===== src/rtl/md5_compress_iter.sv =====
// Iterative MD5 compression of one 512-bit block, STEPS_PER_CYCLE rounds per clock,
// with feed-forward of the chaining value and valid/ready handshakes on both sides.
module md5_compress_iter #(
  parameter int STEPS_PER_CYCLE = 1
) (
  input  logic         clk,
  input  logic         rst_n,
  input  logic         in_valid,
  output logic         in_ready,
  input  logic [511:0] block,
  input  logic [127:0] chain_in,
  output logic         out_valid,
  input  logic         out_ready,
  output logic [127:0] digest,
  output logic         busy
);

  localparam int S = STEPS_PER_CYCLE;

  if (!(S == 1 || S == 2 || S == 4 || S == 8 || S == 16)) begin : g_bad_steps
    $error("md5_compress_iter: STEPS_PER_CYCLE must be 1, 2, 4, 8 or 16");
  end

  localparam logic [5:0] STEP_INC   = 6'(S);
  localparam logic [5:0] LAST_GROUP = 6'(64 - S);

  localparam logic [31:0] K_TAB [64] = '{
    32'hd76aa478, 32'he8c7b756, 32'h242070db, 32'hc1bdceee,
    32'hf57c0faf, 32'h4787c62a, 32'ha8304613, 32'hfd469501,
    32'h698098d8, 32'h8b44f7af, 32'hffff5bb1, 32'h895cd7be,
    32'h6b901122, 32'hfd987193, 32'ha679438e, 32'h49b40821,
    32'hf61e2562, 32'hc040b340, 32'h265e5a51, 32'he9b6c7aa,
    32'hd62f105d, 32'h02441453, 32'hd8a1e681, 32'he7d3fbc8,
    32'h21e1cde6, 32'hc33707d6, 32'hf4d50d87, 32'h455a14ed,
    32'ha9e3e905, 32'hfcefa3f8, 32'h676f02d9, 32'h8d2a4c8a,
    32'hfffa3942, 32'h8771f681, 32'h6d9d6122, 32'hfde5380c,
    32'ha4beea44, 32'h4bdecfa9, 32'hf6bb4b60, 32'hbebfbc70,
    32'h289b7ec6, 32'heaa127fa, 32'hd4ef3085, 32'h04881d05,
    32'hd9d4d039, 32'he6db99e5, 32'h1fa27cf8, 32'hc4ac5665,
    32'hf4292244, 32'h432aff97, 32'hab9423a7, 32'hfc93a039,
    32'h655b59c3, 32'h8f0ccc92, 32'hffeff47d, 32'h85845dd1,
    32'h6fa87e4f, 32'hfe2ce6e0, 32'ha3014314, 32'h4e0811a1,
    32'hf7537e82, 32'hbd3af235, 32'h2ad7d2bb, 32'heb86d391
  };

  // Rotate amounts indexed by {round, step mod 4}.
  localparam logic [4:0] S_TAB [16] = '{
    5'd7, 5'd12, 5'd17, 5'd22,
    5'd5, 5'd9,  5'd14, 5'd20,
    5'd4, 5'd11, 5'd16, 5'd23,
    5'd6, 5'd10, 5'd15, 5'd21
  };

  typedef enum logic [1:0] {
    ST_IDLE,
    ST_RUN,
    ST_FINAL,
    ST_DONE
  } state_e;

  // Field order matches the chain_in packing, so a plain cast loads A..D.
  typedef struct packed {
    logic [31:0] d;
    logic [31:0] c;
    logic [31:0] b;
    logic [31:0] a;
  } work_t;

  function automatic work_t md5_step(input work_t w, input logic [5:0] i,
                                     input logic [511:0] m);
    logic [31:0] f;
    logic [31:0] t;
    logic [63:0] dbl;
    logic [3:0]  lo;
    logic [3:0]  g;
    work_t       r;
    lo = i[3:0];
    unique case (i[5:4])
      2'd0: begin
        f = (w.b & w.c) | (~w.b & w.d);
        g = lo;
      end
      2'd1: begin
        f = (w.b & w.d) | (w.c & ~w.d);
        g = lo * 4'd5 + 4'd1;
      end
      2'd2: begin
        f = w.b ^ w.c ^ w.d;
        g = lo * 4'd3 + 4'd5;
      end
      default: begin
        f = w.c ^ (w.b | ~w.d);
        g = lo * 4'd7;
      end
    endcase
    t   = w.a + f + K_TAB[i] + m[{g, 5'd0} +: 32];
    // Upper half of the doubled word shifted left is the left rotation.
    dbl = {t, t} << S_TAB[{i[5:4], i[1:0]}];
    r.a = w.d;
    r.b = w.b + dbl[63:32];
    r.c = w.b;
    r.d = w.c;
    return r;
  endfunction

  state_e       state_q, state_d;
  logic [5:0]   step_q, step_d;
  logic [511:0] blk_q, blk_d;
  work_t        chain_q, chain_d;
  work_t        work_q, work_d;
  logic [127:0] digest_q, digest_d;
  work_t        work_nx;

  // NOTE: blocking assignments are correct here; the variable is rewritten per
  // unrolled step so each step sees the previous step's result within one cycle.
  always_comb begin
    work_t w;
    w = work_q;
    for (int j = 0; j < S; j++) begin
      w = md5_step(w, step_q + 6'(j), blk_q);
    end
    work_nx = w;
  end

  // NOTE: every _d gets its hold value first, so no path leaves it unassigned
  // and no latch is inferred.
  always_comb begin
    state_d  = state_q;
    step_d   = step_q;
    blk_d    = blk_q;
    chain_d  = chain_q;
    work_d   = work_q;
    digest_d = digest_q;
    unique case (state_q)
      ST_IDLE: begin
        if (in_valid) begin
          blk_d   = block;
          chain_d = work_t'(chain_in);
          work_d  = work_t'(chain_in);
          step_d  = 6'd0;
          state_d = ST_RUN;
        end
      end
      ST_RUN: begin
        work_d = work_nx;
        step_d = step_q + STEP_INC;
        if (step_q == LAST_GROUP) begin
          state_d = ST_FINAL;
        end
      end
      ST_FINAL: begin
        digest_d = {chain_q.d + work_q.d, chain_q.c + work_q.c,
                    chain_q.b + work_q.b, chain_q.a + work_q.a};
        state_d  = ST_DONE;
      end
      default: begin
        if (out_ready) begin
          state_d = ST_IDLE;
        end
      end
    endcase
  end

  // NOTE: non-blocking assignments for all state so every flop samples the
  // pre-edge values regardless of statement order.
  always_ff @(posedge clk or negedge rst_n) begin
    if (!rst_n) begin
      state_q  <= ST_IDLE;
      step_q   <= 6'd0;
      blk_q    <= '0;
      chain_q  <= '0;
      work_q   <= '0;
      digest_q <= '0;
    end else begin
      state_q  <= state_d;
      step_q   <= step_d;
      blk_q    <= blk_d;
      chain_q  <= chain_d;
      work_q   <= work_d;
      digest_q <= digest_d;
    end
  end

  // in_ready must stay low while reset is held even though the state reads IDLE.
  assign in_ready  = rst_n && (state_q == ST_IDLE);
  assign out_valid = (state_q == ST_DONE);
  assign busy      = (state_q == ST_RUN) || (state_q == ST_FINAL);
  assign digest    = digest_q;

endmodule


===== config.mk =====
export PLATFORM = ihp-sg13g2
export DESIGN_NAME = md5_compress_iter
export DESIGN_NICKNAME = d
export VERILOG_FILES = /design/src/rtl/md5_compress_iter.sv
export SDC_FILE = /design/constraint.sdc
export NUM_CORES = 2
export LEC_CHECK = 0
export ABC_AREA = 1
export BUFFER_PORTS_ARGS = -buffer_cell sg13g2_buf_2
export CELL_PAD_IN_SITES_DETAIL_PLACEMENT = 0
export CELL_PAD_IN_SITES_GLOBAL_PLACEMENT = 2
export CORE_MARGIN = 20
export CORE_UTILIZATION = 41
export DETAILED_ROUTE_END_ITERATION = 7
export PLACE_DENSITY_LB_ADDON = 0.1
export REMOVE_ABC_BUFFERS = 1
export SLEW_MARGIN = 20
export SYNTH_ARGS = -nofsm -noshare
export SYNTH_HDL_FRONTEND = slang
export SYNTH_SLANG_ARGS = --single-unit

===== constraint.sdc =====
create_clock -name clk -period 10.8 [get_ports clk]
set_input_delay 2.16 -clock clk [delete_from_list [all_inputs] [get_ports clk]]
set_output_delay 2.16 -clock clk [all_outputs]
set_load 0.01 [all_outputs]

===== ihp-sg13g2_excerpts/config.mk =====
# Excerpt of ihp-sg13g2/config.mk
# A value set with ?= is a default, which the design's own settings replace.
export DONT_USE_CELLS += \
sg13g2_lgcp_1 \
sg13g2_sighold \
sg13g2_slgcp_1 \
sg13g2_dfrbp_2
export MIN_ROUTING_LAYER    ?= Metal2
export MAX_ROUTING_LAYER    ?= Metal5

===== ihp-sg13g2_excerpts/tech.lef =====
# Excerpt of ihp-sg13g2/lef/sg13g2_tech.lef
LAYER Metal1
  TYPE ROUTING ;
  DIRECTION HORIZONTAL ;
  PITCH 0.42 ;
  WIDTH 0.16 ;
END Metal1
LAYER Metal2
  TYPE ROUTING ;
  DIRECTION VERTICAL ;
  PITCH 0.48 ;
  WIDTH 0.20 ;
END Metal2
LAYER Metal3
  TYPE ROUTING ;
  DIRECTION HORIZONTAL ;
  PITCH 0.42 ;
  WIDTH 0.20 ;
END Metal3
LAYER Metal4
  TYPE ROUTING ;
  DIRECTION VERTICAL ;
  PITCH 0.48 ;
  WIDTH 0.20 ;
END Metal4
LAYER Metal5
  TYPE ROUTING ;
  DIRECTION HORIZONTAL ;
  PITCH 0.42 ;
  WIDTH 0.20 ;
END Metal5
# Excerpt of ihp-sg13g2/lef/sg13g2_stdcell.lef
SITE CoreSite
  CLASS CORE ;
  SIZE 0.48 BY 3.78 ;
END CoreSite

===== ihp-sg13g2_excerpts/setRC.tcl =====
# Excerpt of ihp-sg13g2/setRC.tcl
# Resistance in kohm and capacitance in pF, per um of wire. Final timing uses extracted values instead.
set_layer_rc -layer Metal2 -resistance 2.53519E-03 -capacitance 1.69121E-04
set_layer_rc -layer Metal3 -resistance 1.54329E-03 -capacitance 1.82832E-04
set_layer_rc -layer Metal4 -resistance 6.31424E-04 -capacitance 1.66454E-04
set_layer_rc -layer Metal5 -resistance 6.84051E-04 -capacitance 8.57431E-05
set_wire_rc -signal -resistance 2.07259E-03 -capacitance 1.73072E-04
set_wire_rc -clock -resistance 2.48603E-03 -capacitance 1.44812E-04

===== ihp-sg13g2_excerpts/cells.lib =====
/* Excerpt of the cell library that the flow read, with its values unchanged. Cells: for some kinds
   of gate, the type with the most instances after synthesis. Some cells of the worst setup path
   after layout are included. Some of that path's arcs have their delay table, with only the index
   points near the path's slews and loads. Everything else is left out. */
/* ihp-sg13g2/lib/sg13g2_stdcell_typ_1p20V_25C.lib */
library (sg13g2_stdcell_typ_1p20V_25C) {
  delay_model : table_lookup;
  capacitive_load_unit (1,pf);
  leakage_power_unit : "1pW";
  time_unit : "1ns";
  voltage_unit : "1V";
  nom_temperature : 25;
  nom_voltage : 1.2;
  operating_conditions (sg13g2_stdcell_typ_1p20V_25C) {
    process : 1;
    temperature : 25;
    voltage : 1.2;
  }
  lu_table_template (TIMING_DELAY_7x7ds1) {
    variable_1 : input_net_transition;
    variable_2 : total_output_net_capacitance;
  }
  cell (sg13g2_a21oi_1) {
    area : 9.072;
    cell_leakage_power : 114.477;
    pin (Y) {
      direction : "output";
      function : "!((A1*A2)+B1)";
      max_capacitance : 0.3;
    }
    pin (A1) {
      direction : "input";
      capacitance : 0.00301392;
    }
    pin (A2) {
      direction : "input";
      capacitance : 0.00304949;
    }
    pin (B1) {
      direction : "input";
      capacitance : 0.00287829;
    }
  }
  cell (sg13g2_dfrbpq_1) {
    area : 48.9888;
    cell_leakage_power : 510.516;
    pin (Q) {
      direction : "output";
      function : "IQ";
      max_capacitance : 0.3;
      timing () {
        related_pin : "CLK";
        timing_sense : non_unate;
        timing_type : rising_edge;
        cell_rise (TIMING_DELAY_7x7ds1) {
          index_1 ("0.0186, 0.0966, 0.174");
          index_2 ("0.0648, 0.108");
          values ( \
            "0.336742, 0.456284", \
            "0.374646, 0.494267", \
            "0.400172, 0.519756" \
          );
        }
      }
    }
    pin (CLK) {
      direction : "input";
      capacitance : 0.00276968;
    }
    pin (D) {
      direction : "input";
      capacitance : 0.00141962;
    }
    pin (RESET_B) {
      direction : "input";
      capacitance : 0.00508666;
    }
    ff (IQ,IQN) {
      clear : "RESET_B'";
      clocked_on : "CLK";
      next_state : "D";
    }
  }
  cell (sg13g2_inv_2) {
    area : 7.2576;
    pin (Y) {
      direction : "output";
      function : "!(A)";
      max_capacitance : 0.6;
      timing () {
        related_pin : "A";
        timing_sense : negative_unate;
        timing_type : combinational;
        cell_fall (TIMING_DELAY_7x7ds1) {
          index_1 ("0.0966, 0.174, 0.3294");
          index_2 ("0.001, 0.0468");
          values ( \
            "0.0342181, 0.117249", \
            "0.0429622, 0.15119", \
            "0.0539328, 0.201876" \
          );
        }
      }
    }
    pin (A) {
      direction : "input";
      capacitance : 0.00567488;
    }
  }
  cell (sg13g2_nand2_1) {
    area : 7.2576;
    pin (Y) {
      direction : "output";
      function : "!(A*B)";
      max_capacitance : 0.3;
      timing () {
        related_pin : "A";
        timing_sense : negative_unate;
        timing_type : combinational;
        cell_fall (TIMING_DELAY_7x7ds1) {
          index_1 ("0.0186, 0.0966");
          index_2 ("0.001, 0.0234");
          values ( \
            "0.0301493, 0.124142", \
            "0.0529312, 0.165599" \
          );
        }
      }
    }
    pin (A) {
      direction : "input";
      capacitance : 0.00288593;
    }
    pin (B) {
      direction : "input";
      capacitance : 0.00297812;
    }
  }
  cell (sg13g2_nor2_1) {
    area : 7.2576;
    cell_leakage_power : 82.9235;
    pin (Y) {
      direction : "output";
      function : "!(A+B)";
      max_capacitance : 0.3;
      timing () {
        related_pin : "B";
        timing_sense : negative_unate;
        timing_type : combinational;
        cell_rise (TIMING_DELAY_7x7ds1) {
          index_1 ("0.0966, 0.174, 0.3294, 0.6408");
          index_2 ("0.001, 0.0234");
          values ( \
            "0.0583183, 0.203188", \
            "0.0706742, 0.236449", \
            "0.0875366, 0.294866", \
            "0.110238, 0.382659" \
          );
        }
      }
    }
    pin (A) {
      direction : "input";
      capacitance : 0.00304068;
    }
    pin (B) {
      direction : "input";
      capacitance : 0.00291906;
    }
  }
}

### Cells and area after synthesis, for the excerpt's cell types

Cells by type
* a21oi_1: count 1032, area 9362.3 µm²
* nor2_1: count 984, area 7141.5 µm²
* dfrbpq_1: count 904, area 44285.9 µm²
* nand2_1: count 809, area 5871.4 µm²
* inv_2: count 14, area 101.6 µm²
* other types (30): count 3449, area 35271.3 µm²
* total: count 7192, area 102034.0 µm²

### Cell delays on the worst setup path of the routed design

Loads are pin plus wire capacitance. Wire resistance can move a delay away from a plain table lookup.

* path type: register -> register
* launch clock arrival: 0.4062 ns

Arcs
* dfrbpq_1: arc CLK to Q, edges rise to rise, input wire delay 0.0000 ns, input slew 0.0265 ns, load 0.0692 pF, arc delay 0.3522 ns
* buf_1: arc A to X, edges rise to rise, input wire delay 0.0005 ns, input slew 0.2831 ns, load 0.0582 pF, arc delay 0.2894 ns
* nand2_2: arc A to Y, edges rise to fall, input wire delay 0.0002 ns, input slew 0.2415 ns, load 0.0416 pF, arc delay 0.2108 ns
* nor2_1: arc B to Y, edges fall to rise, input wire delay 0.0008 ns, input slew 0.1810 ns, load 0.0110 pF, arc delay 0.1463 ns
* inv_2: arc A to Y, edges rise to fall, input wire delay 0.0002 ns, input slew 0.1284 ns, load 0.0132 pF, arc delay 0.0626 ns
* nand2_2: arc B to Y, edges fall to rise, input wire delay 0.0001 ns, input slew 0.0433 ns, load 0.0085 pF, arc delay 0.0441 ns
* nand2_1: arc A to Y, edges rise to fall, input wire delay 0.0001 ns, input slew 0.0353 ns, load 0.0095 pF, arc delay 0.0722 ns
* nand2_2: arc B to Y, edges fall to rise, input wire delay 0.0001 ns, input slew 0.0684 ns, load 0.0400 pF, arc delay 0.1053 ns
* buf_1: arc A to X, edges rise to rise, input wire delay 0.0016 ns, input slew 0.0992 ns, load 0.0335 pF, arc delay 0.1780 ns
* buf_1: arc A to X, edges rise to rise, input wire delay 0.0006 ns, input slew 0.1423 ns, load 0.0557 pF, arc delay 0.2508 ns
* buf_1: arc A to X, edges rise to rise, input wire delay 0.0027 ns, input slew 0.2315 ns, load 0.0287 pF, arc delay 0.1972 ns
* buf_1: arc A to X, edges rise to rise, input wire delay 0.0001 ns, input slew 0.1239 ns, load 0.0401 pF, arc delay 0.2031 ns
* (+64 left out)
* nand2_2: arc A to Y, edges fall to rise, input wire delay 0.0001 ns, input slew 0.1190 ns, load 0.0104 pF, arc delay 0.0614 ns
* nand3_1: arc A to Y, edges rise to fall, input wire delay 0.0001 ns, input slew 0.0478 ns, load 0.0096 pF, arc delay 0.1072 ns
* nand2_2: arc A to Y, edges fall to rise, input wire delay 0.0001 ns, input slew 0.1038 ns, load 0.0068 pF, arc delay 0.0516 ns
* nand2_2: arc A to Y, edges rise to fall, input wire delay 0.0001 ns, input slew 0.0397 ns, load 0.0143 pF, arc delay 0.0643 ns
* nand2_2: arc A to Y, edges fall to rise, input wire delay 0.0001 ns, input slew 0.0574 ns, load 0.0117 pF, arc delay 0.0479 ns
* nand3_1: arc A to Y, edges rise to fall, input wire delay 0.0002 ns, input slew 0.0450 ns, load 0.0110 pF, arc delay 0.1150 ns
* nand2_2: arc A to Y, edges fall to rise, input wire delay 0.0001 ns, input slew 0.1126 ns, load 0.0080 pF, arc delay 0.0553 ns
* nand2_1: arc A to Y, edges rise to fall, input wire delay 0.0001 ns, input slew 0.0429 ns, load 0.0034 pF, arc delay 0.0478 ns
* nand2_1: arc A to Y, edges fall to rise, input wire delay 0.0000 ns, input slew 0.0405 ns, load 0.0037 pF, arc delay 0.0370 ns
* nand3_1: arc A to Y, edges rise to fall, input wire delay 0.0000 ns, input slew 0.0306 ns, load 0.0045 pF, arc delay 0.0691 ns
* nand2_1: arc A to Y, edges fall to rise, input wire delay 0.0000 ns, input slew 0.0700 ns, load 0.0065 pF, arc delay 0.0559 ns
* nand2_2: arc A to Y, edges rise to fall, input wire delay 0.0000 ns, input slew 0.0459 ns, load 0.0018 pF, arc delay 0.0369 ns

* arrival: 9.3547 ns
* required time: 11.0967 ns
* path slack: 1.7420 ns

==> metrics.log <==
[metrics] run status: complete, but fails checks
[metrics] violations in the final reports: fanout limit
[metrics] CP max FO: 8
[metrics] Mapped Avg Cell Area: 14.2 sq um
[metrics] Worst-Skew Late Latency: 0.47 ns
[metrics] maximum level of the CTS H-tree: 5
[metrics] initial antenna violation count: 2
[metrics] ANT nets after route: 0
[metrics] RSZ-0062 raised after global routing: no
[metrics] floorplan die height: 539 microns
[metrics] Max Clk Rate: 0.110 GHz
[metrics] Distinct cells, synth: 35
[metrics] final weighted congestion in routability-driven placement: 0.583
[metrics] max-cap violations: 0
[metrics] number of synthesized register bits: 904
[metrics] required time of the critical path: 11.10 ns
[metrics] Routed Wire Length: 288,000 microns
[metrics] worst-margin pin slew: 0.561 ns
[metrics] leading cell type in the layout, fill and taps excluded: sg13g2_a21oi_1
[metrics] router iterations before antenna repair: 6
[metrics] fraction of layout cells with a size suffix above 1: 12.9%
[metrics] critical path endpoint category: flip-flop
[metrics] Setup Skew: 0.0615 ns
[metrics] Reg area: 44,300 sq um
[metrics] wire length of the first global-routing pass: 411,000 microns
[metrics] number of buffers added by the clock tree synthesis step: 162
[metrics] time the final worst path needs with I/O delays and setup: 9.06 ns
[metrics] wire length per cell after detailed routing: 34.8 microns
[metrics] Cells after Synth: 7,192
[metrics] total area of multi-input combinational cells: 48,500 sq um
[metrics] boundary pin count: 775
[metrics] type of the worst setup path: flip-flop to flip-flop
[metrics] cell with the most instances on the worst path: sg13g2_nand2_2
[metrics] via count: 51,000
[metrics] total routing resource utilization after global routing: 12.5%
[metrics] endpoints failing setup: 0
[metrics] root buffer cell: sg13g2_buf_16
[metrics] number of global-route vias before repair: 52,900
[metrics] starting utilization of the core area: 41.4%
[metrics] routed vias/inst: 6.17
[metrics] Hold Violations, Final: 0
[metrics] pin count of the biggest net entering global routing: 17
[metrics] total global routing overflow: 0
[metrics] First DRT Iteration DRCs: 2,946
[metrics] synthesized cell area: 102,000 sq um
[metrics] HPWL Detailed: 241,000 microns
[metrics] final standard cell utilization of the core: 47.3%
[metrics] period utilisation layout: 83.9%
[metrics] Yosys warning total: 1
[metrics] area of the placeable core: 247,000 sq um
[metrics] clock transition at the registers of the reported paths: 0.03 ns
[metrics] Well Taps: 0
[metrics] number of hold buffers added after CTS: 0
[metrics] sequential area share after synthesis: 43.4%
[metrics] number of pins exceeding their max-slew limit in the final report: 0
[metrics] overall die width: 539 microns
[metrics] CTS tree: built
[metrics] number of nets in the final layout: 8,901
[metrics] clock sink total: 904
[metrics] residual DRC count: 0
[metrics] Max-slew headroom: 77.6%
[metrics] most frequent cells in the layout: 1,032 x sg13g2_a21oi_1, 984 x sg13g2_nor2_1, 904 x sg13g2_dfrbpq_1
[metrics] layout filler cell count: 15,000
[metrics] number of max-fanout violations in the final report: 1
[metrics] row count: 131
[metrics] Buffers on Ports: 774
[metrics] Post-CTS Setup Inserts: 0
[metrics] worst-path cell with the longest stage delay: sg13g2_dfrbpq_1
[metrics] worst stage delay on the critical path: 0.35 ns
[metrics] element type at the critical path start: flip-flop
[metrics] total inserted antenna cells: 0
[metrics] worst hold path type: flip-flop to flip-flop
[metrics] Synth-to-Final Area Change: 14.3%
[metrics] prevailing post-synth register cell: sg13g2_dfrbpq_1
[metrics] arrival time of the worst setup path: 9.35 ns
[metrics] area of the die: 290,000 sq um
[metrics] cells resized by post-CTS repair: 0
[metrics] maximum number of buffers from clock root to sink: 4
-- synthesized netlist by cell type (3+ instances only) --
master           number  share of area, %
sg13g2_a21oi_1     1032               9.2
sg13g2_nor2_1       984               7.0
sg13g2_dfrbpq_1     904                43
sg13g2_nand2_1      809               5.8
sg13g2_o21ai_1      742               6.6
sg13g2_inv_1        653               3.5
sg13g2_buf_1        410               2.9
sg13g2_mux2_1       336               6.0
sg13g2_nand3_1      255               2.3
sg13g2_xnor2_1      244               3.5
sg13g2_xor2_1       147               2.1
sg13g2_nor2b_1       85              0.76
sg13g2_nand2b_1      80              0.71
sg13g2_and2_1        64              0.57
sg13g2_a21o_1        60              0.75
sg13g2_nand2_2       60              0.64
sg13g2_buf_2         48              0.43
sg13g2_buf_4         48              0.68
sg13g2_buf_8         41              0.95
sg13g2_nand3b_1      39              0.49
sg13g2_nor3_1        36              0.32
sg13g2_a221oi_1      28              0.40
sg13g2_nor2_2        18              0.19
sg13g2_a22oi_1       17              0.18
sg13g2_inv_2         14              0.10
sg13g2_inv_4         12              0.13
sg13g2_nand4_1        8             0.085
sg13g2_buf_16         7              0.31
sg13g2_inv_8          3             0.053
-- path summary, 6_finish.rpt --
kind | startpoint | end | slack [ns] | depth (start not counted)
max | step_q[1] | work_nx[94] | 1.74 | 87
min in group asynchronous | rst_n | chain_q[22] | 2.42 | 2
max in group asynchronous | rst_n | blk_q[437] | 5.99 | 11
min | blk_q[242] | blk_q[242] | 0.29 | 2
max reg2reg | step_q[1] | work_nx[94] | 1.74 | 87
min reg2reg | blk_q[242] | blk_q[242] | 0.29 | 2
-- metal layers --
| layer | vias to the layer above | global-route usage [%] | routed length, microns |
|---|---|---|---|
| Metal5 | - | 0.0721 | 783 |
| Metal4 | 51 | 0.349 | 8820 |
| Metal3 | 1113 | 22.6 | 143000 |
| Metal2 | 23600 | 27.2 | 136000 |
| Metal1 | 26300 | - | - |
-- critical path, delay by kind of cell (launching register included) --
family,cells,cell delay (ns)
simple gates,74,6.28
buf+inv,8,1.57
compound gates,3,0.43
flops,1,0.35
xor+xnor,2,0.33
-- registers in the layout, indices dropped and copies added (netlist names) --
signal / count
digest: 128
chain_q: 128
work_q: 32
work_nx: 96
step_q: 6
state_q: 2
blk_q: 512
-- layout make-up --
type	count	area share, %
Sequential cell	904	38.0
Timing Repair Buffer	1455	10.3
Inverter	683	3.32
Clock buffer	177	6.88
Multi-Input combinational cell	5051	41.6
-- cells by family after synthesis --
| group | after synthesis | share of synthesized area, % |
|---|---|---|
| mux | 336 | 5.97 |
| compound gates | 1881 | 17.1 |
| flops | 904 | 43.4 |
| xor+xnor | 391 | 5.56 |
| simple gates | 2443 | 18.8 |
| buf+inv | 1237 | 9.08 |
-- metrics by stage --
step	cell area [sq um]	std cells	TNS (ns)	hold WS [ns]	setup WS [ns]
final	117000	8270	0	0.289	1.74
after global routing	117000	8270	0	0.212	0.845
after CTS	117000	8270	0	0.292	1.89
after detailed placement	109000	8093	0	0.285	1.90
after global placement	109000	8093	0	0.280	2.09
after floorplan	96600	6638	-4691.77	0.269	-7.60
Power is left out: the tool's default activity adds up to more than one toggle a clock period on the data nets, which glitch-free logic cannot reach.
